`src/rtl/synaptic_current_accumulator_if.sv`:
```
// Request/response bundle between a spike requester and the synaptic current accumulator.
// The requester owns start, spikes and weights; the accumulator owns status and result.
interface synaptic_current_accumulator_if #(
  parameter int M  = 24,
  parameter int W  = 8,
  parameter int OW = 8
);
  logic              start;
  logic [M-1:0]      input_spikes;
  logic [M*W-1:0]    weights;
  logic              busy;
  logic              done;
  logic [OW-1:0]     input_current;
  logic              saturated;

  modport master (
    output start, input_spikes, weights,
    input  busy, done, input_current, saturated
  );

  modport slave (
    input  start, input_spikes, weights,
    output busy, done, input_current, saturated
  );
endinterface

```
`src/rtl/synaptic_current_accumulator.sv`:
```
// Gated signed weight accumulation over M synapses, P lanes per cycle,
// with a saturated OW-bit result and a one-cycle done pulse.
module synaptic_current_accumulator #(
  parameter int M  = 24,
  parameter int W  = 8,
  parameter int P  = 4,
  parameter int OW = 8
) (
  input  logic clk,
  input  logic reset,
  synaptic_current_accumulator_if.slave bus
);

  localparam int AW = W + $clog2(M) + 1;
  localparam int N  = (M + P - 1) / P;
  localparam int CW = (N > 1) ? $clog2(N) : 1;

  localparam logic [CW-1:0]        LAST  = CW'(N - 1);
  localparam logic signed [AW-1:0] MAX_V = {{(AW-OW+1){1'b0}}, {(OW-1){1'b1}}};
  localparam logic signed [AW-1:0] MIN_V = {{(AW-OW+1){1'b1}}, {(OW-1){1'b0}}};

  typedef enum logic [1:0] {
    IDLE,
    ACCUM,
    DONE
  } state_e;

  state_e                 state_q, state_d;
  logic [M-1:0]           spikes_q, spikes_d;
  logic signed [AW-1:0]   acc_q, acc_d;
  logic [CW-1:0]          cnt_q, cnt_d;
  logic                   busy_q, busy_d;
  logic                   done_q, done_d;
  logic                   sat_q, sat_d;
  logic [OW-1:0]          cur_q, cur_d;

  // Zero padding to a whole number of chunks masks the lanes past M.
  logic [N*P-1:0]         spikes_pad;
  logic [N*P*W-1:0]       weights_pad;
  logic [P-1:0]           lane_spk;
  logic [P*W-1:0]         lane_w;
  logic signed [AW-1:0]   chunk_sum;
  logic signed [AW-1:0]   acc_next;
  logic                   over, under;

  always_comb begin
    spikes_pad            = '0;
    spikes_pad[M-1:0]     = spikes_q;
    weights_pad           = '0;
    weights_pad[M*W-1:0]  = bus.weights;
  end

  // Weights are read live each ACCUM cycle; the requester holds them stable while busy.
  always_comb begin
    lane_spk  = P'(spikes_pad >> (cnt_q * P));
    lane_w    = (P*W)'(weights_pad >> (cnt_q * P * W));
    chunk_sum = '0;
    for (int unsigned j = 0; j < P; j++) begin
      if (lane_spk[j]) begin
        chunk_sum = chunk_sum + {{(AW-W){lane_w[j*W+W-1]}}, lane_w[j*W +: W]};
      end
    end
    acc_next = acc_q + chunk_sum;
    over     = (acc_next > MAX_V);
    under    = (acc_next < MIN_V);
  end

  always_comb begin
    state_d  = state_q;
    spikes_d = spikes_q;
    acc_d    = acc_q;
    cnt_d    = cnt_q;
    busy_d   = busy_q;
    done_d   = 1'b0;
    sat_d    = sat_q;
    cur_d    = cur_q;
    unique case (state_q)
      IDLE: begin
        if (bus.start) begin
          state_d  = ACCUM;
          spikes_d = bus.input_spikes;
          acc_d    = '0;
          cnt_d    = '0;
          busy_d   = 1'b1;
        end
      end
      ACCUM: begin
        acc_d = acc_next;
        cnt_d = cnt_q + CW'(1);
        if (cnt_q == LAST) begin
          state_d = DONE;
          cnt_d   = '0;
          done_d  = 1'b1;
          sat_d   = over | under;
          if (over) begin
            cur_d = MAX_V[OW-1:0];
          end else if (under) begin
            cur_d = MIN_V[OW-1:0];
          end else begin
            cur_d = acc_next[OW-1:0];
          end
        end
      end
      DONE: begin
        state_d = IDLE;
        busy_d  = 1'b0;
      end
      default: begin
        state_d = IDLE;
        busy_d  = 1'b0;
      end
    endcase
  end

  always_ff @(posedge clk or posedge reset) begin
    if (reset) begin
      state_q  <= IDLE;
      spikes_q <= '0;
      acc_q    <= '0;
      cnt_q    <= '0;
      busy_q   <= 1'b0;
      done_q   <= 1'b0;
      sat_q    <= 1'b0;
      cur_q    <= '0;
    end else begin
      state_q  <= state_d;
      spikes_q <= spikes_d;
      acc_q    <= acc_d;
      cnt_q    <= cnt_d;
      busy_q   <= busy_d;
      done_q   <= done_d;
      sat_q    <= sat_d;
      cur_q    <= cur_d;
    end
  end

  assign bus.busy          = busy_q;
  assign bus.done          = done_q;
  assign bus.input_current = cur_q;
  assign bus.saturated     = sat_q;

endmodule

```
`src/flat_wrapper.sv`:
```
// flat-port wrapper written by rule: the top's interface ports become plain ports
module synaptic_current_accumulator_flat 
#(
  parameter int M  = 24,
  parameter int W  = 8,
  parameter int P  = 4,
  parameter int OW = 8
)
  (clk, reset, bus_start, bus_input_spikes, bus_weights, bus_busy, bus_done, bus_input_current, bus_saturated);
  synaptic_current_accumulator_if #(.M(M), .W(W), .OW(OW)) bus_i ();
  input  logic clk;
  input  logic reset;
  input wire logic [$bits(bus_i.start)-1:0] bus_start;
  input wire logic [$bits(bus_i.input_spikes)-1:0] bus_input_spikes;
  input wire logic [$bits(bus_i.weights)-1:0] bus_weights;
  output wire logic [$bits(bus_i.busy)-1:0] bus_busy;
  output wire logic [$bits(bus_i.done)-1:0] bus_done;
  output wire logic [$bits(bus_i.input_current)-1:0] bus_input_current;
  output wire logic [$bits(bus_i.saturated)-1:0] bus_saturated;
  assign bus_i.start = bus_start;
  assign bus_i.input_spikes = bus_input_spikes;
  assign bus_i.weights = bus_weights;
  assign bus_busy = bus_i.busy;
  assign bus_done = bus_i.done;
  assign bus_input_current = bus_i.input_current;
  assign bus_saturated = bus_i.saturated;
  synaptic_current_accumulator #(.M(M), .W(W), .P(P), .OW(OW)) u_core (.clk(clk), .reset(reset), .bus(bus_i));
endmodule
```
`config.mk`:
```
export PLATFORM = asap7
export DESIGN_NAME = synaptic_current_accumulator_flat
export DESIGN_NICKNAME = d
export VERILOG_FILES = /design/src/rtl/synaptic_current_accumulator_if.sv /design/src/rtl/synaptic_current_accumulator.sv /design/src/flat_wrapper.sv
export SDC_FILE = /design/constraint.sdc
export NUM_CORES = 1
export LEC_CHECK = 0
export BUFFER_PORTS_ARGS = -buffer_cell BUFx4_ASAP7_75t_R
export CORE_MARGIN = 0.5
export CORE_UTILIZATION = 35
export CORNER = BC
export DETAILED_ROUTE_END_ITERATION = 10
export PLACE_DENSITY_LB_ADDON = 0.25
export SLEW_MARGIN = 10
export SYNTH_ARGS = -nofsm -noshare
export SYNTH_HDL_FRONTEND = slang
export SYNTH_SLANG_ARGS = --single-unit
```
`constraint.sdc`:
```
# times in ps, capacitances in fF
create_clock -name clk -period 1050 [get_ports clk]
set_input_delay 52.5 -clock clk [delete_from_list [all_inputs] [get_ports clk]]
set_output_delay 52.5 -clock clk [all_outputs]
set_load 1 [all_outputs]
```
==> key figures <==
Status
  – Status: finished, final reports clean

Floorplanning
  – Die Y: 19.4 um
  – Core area: between 300 and 400 um2
  – Die W: approximately 19 um
  – Die Area: around 380 um2
  – FP Rows: 67
  – Starting Density: between 30% and 40%
  – Total I/O pin count: 230

STA
  – Max Clk Rate: 1120 MHz
  – Setup violations, final: 0
  – Setup_tns: 0 ps
  – Minimum period implied by the final worst setup slack: 892 ps
  – RSZ-0062 raised after global routing: false
  – Pins over their slew limit: 0
  – Final period utilization: between 80 and 90%
  – Setup Skew: approximately 3.5 ps
  – Relative slew margins: a little under half
  – Worst-Margin Slew: 168 ps
  – Endpoints failing hold: 0

CTS
  – Clock Path Buffers: 2
  – CTS resizes: 0
  – Reg clk slew, reported paths: around 23 ps
  – H-tree Lvls: 2
  – Post-CTS setup buffer count: 0
  – Worst-Skew Late Latency: about 46 ps
  – Number of buffers created by CTS: 5
  – Clock Sinks: 54
  – CTS tree: done
  – Root buffer cell: BUFx4
  – CTS Hold Bufs: 0

Synth
  – Mapped Avg Cell Area: approximately 0.12 um2
  – Async S/R FF share, synth: between 90% and 100%
  – Top cell type's share of synthesized area: 17.3%
  – Synth cell types: 52
  – Cell area after synthesis: ~120 um2
  – Synth top cells by count: AND2x2, INVx1, AO21x1, NAND2x1
  – Most numerous cell in the Yosys netlist: AND2x2
  – Dominant cell type by area after synthesis: DFFASRHQNx1
  – Synth top area cells: DFFASRHQNx1, AND2x2, AO21x1, NAND2x1, OA211x2
  – Sequential share of the synthesized area: between 10% and 20%
  – Post-Syn Instances: 990
  – Yosys reg bits: 54
  – Synth warn: 1
  – Post-synth top flop: DFFASRHQNx1

Layout
  – Area of the multi-input gates: slightly below 90 um2
  – Number of diodes: 0
  – Share of cells above drive strength 1: 49.5%
  – Register area: 20.5 um2
  – Layout fillers: between 1.5k and 2k
  – Layout Area Growth over Synthesis: 21.5%
  – # nets final: about 1.5k

Detailed routing
  – Wirelength per Cell: between 2 and 2.5 um
  – Detailed router's first-iteration violation count: approximately 220
  – Final wirelength: around 3000 um
  – Post-route DRC: 0
  – Routed Antenna Nets: 0
  – Via Count: just over 10k
  – Via-to-Cell Ratio: between 7 and 8
  – First-pass DRT Iterations: 3

Worst hold path
  – Hold crit path type: in -> reg
  – Hold Path Depth: 2

Global routing
  – Largest net degree at the start of global routing: 83
  – Total gr overflow: 0
  – Number of global-route vias before repair: 9288
  – First-pass GRT wire length: 4680 um
  – Total Routing Usage GR: 9.72%

Place
  – Port Buffers: between 200 and 250
  – DP Wirelength: 2430 um
  – Routability cong.: 0.581

Setup path
  – CP required: around 1100 ps
  – Max FO, Critical Path: between 40 and 50
  – CP Data Arrival Time: slightly above 900 ps
  – CP Launch Type: flip-flop
  – R2R cell count: 25
  – CP endpoint kind: flip-flop
  – Setup Crit Path Kind: reg -> reg

Run
  – Max cap viols: 0
[worst max-delay path, stage by stage, from the launching register on]
cell and delay (ps):
DFFASRHQNx1 97, INVx4 53, AOI21x1 22, AO221x1 50
AND4x2 41, FAx1 28, XOR2x2 31, AND2x2 15
XNOR2x2 28, FAx1 38, AOI221x1 73, NAND3x1 33
AND5x2 35, NAND2x1 11, FAx1 52, AND2x2 25
AO31x2 19, MAJx2 25, MAJx2 26, OA211x2 24
AO31x2 14, AO22x1 20, XNOR2x2 28, OR4x2 43
OA21x2 21, OA22x2 18
[through the flow]
step	setup slack (ps)	util (%)	area, um2	hold slack [ps]	std cells
finish	158	43.3	143	23.0	1351
global route	125	43.3	143	21.7	1351
CTS	165	43.3	143	23.0	1351
detailed placement	168	43.1	143	40.1	1344
global placement	180	43.1	143	40.0	1344
floorplan	243	-	120	38.2	1043
[per-layer routing]
layer / global-route usage, % / wire [um] / up-vias
M2: 22.7 / 1160 / 5477
M6: 0 / 0 / 0
M7: 0 / 0 / -
M5: 1.51 / 90 / 0
M1: - / - / 3927
M4: 3.61 / 293 / 132
M3: 19.4 / 1470 / 625
[registers in the layout, indices dropped and copies added, names as in the netlist]
register,count
u_core.spikes_pad,24
u_core.acc_q,14
u_core.bus.input_current,8
u_core.cnt_q,3
u_core.state_q,2
u_core.bus.busy,1
u_core.bus.done,1
u_core.bus.saturated,1
[area by class of cell]
class                           count  area share (%)
Tie cell                           54            1.65
Clock buffer                        6           0.407
Clock inverter                      1          0.0610
Inverter                           94            2.92
Tap cell                          134            2.72
Timing Repair Buffer              237            16.9
Sequential cell                    54            14.3
Multi-Input combinational cell    771            61.1
[logic make-up after synthesis]
family | after synthesis | share of synthesized area, %
adders and majority gates | 28 | 4.04
and+or+nand+nor | 374 | 29.7
buffers and inverters | 164 | 8.44
xor gates and xnor gates | 28 | 3.82
DFF | 54 | 17.3
other | 1 | 0.0371
AOI/OAI and AO/OA | 341 | 36.6
[worst paths after layout]
check | from | to | slack [ps]
setup / recovery | u_core.cnt_q[1] | u_core.bus.input_current[5] | 158
hold / removal | bus_input_spikes[14] | u_core.spikes_pad[14] | 23
setup reg to reg | u_core.cnt_q[1] | u_core.bus.input_current[5] | 158
hold reg to reg | u_core.bus.input_current[7] | u_core.bus.input_current[7] | 41
max in group asynchronous | reset | u_core.acc_q[9] | 967
min in group asynchronous | reset | u_core.spikes_pad[3] | 39
[placed cells by master, fill, tap and decap left out, drive strengths merged, types with 6 or more instances in the layout]
| cell type | Yosys | routed |
|---|---|---|
| AOI211 | 7 | 7 |
| OA21 | 50 | 50 |
| FA | 15 | 15 |
| NOR2 | 18 | 18 |
| MAJ | 13 | 13 |
| NAND2 | 81 | 81 |
| AO211 | 19 | 19 |
| DFFASRHQN | 54 | 54 |
| AO221 | 12 | 12 |
| OR5 | 8 | 8 |
| TIEHI | 1 | 54 |
| OA31 | 12 | 12 |
| OAI21 | 11 | 11 |
| BUF | 70 | 243 |
| NAND3 | 12 | 12 |
| AO22 | 8 | 8 |
| OR4 | 15 | 15 |
| AO21 | 83 | 83 |
| AO32 | 36 | 36 |
| XNOR2 | 24 | 24 |
| AOI21 | 29 | 29 |
| OR3 | 31 | 31 |
| AO31 | 11 | 11 |
| AND2 | 125 | 125 |
| INV | 94 | 95 |
| AND5 | 6 | 6 |
| AND4 | 10 | 10 |
| OA211 | 45 | 45 |
| OR2 | 36 | 36 |
| AND3 | 28 | 28 |
Power is left out: the tool's default activity adds up to more than one toggle a clock period on the data nets, which glitch-free logic cannot reach.
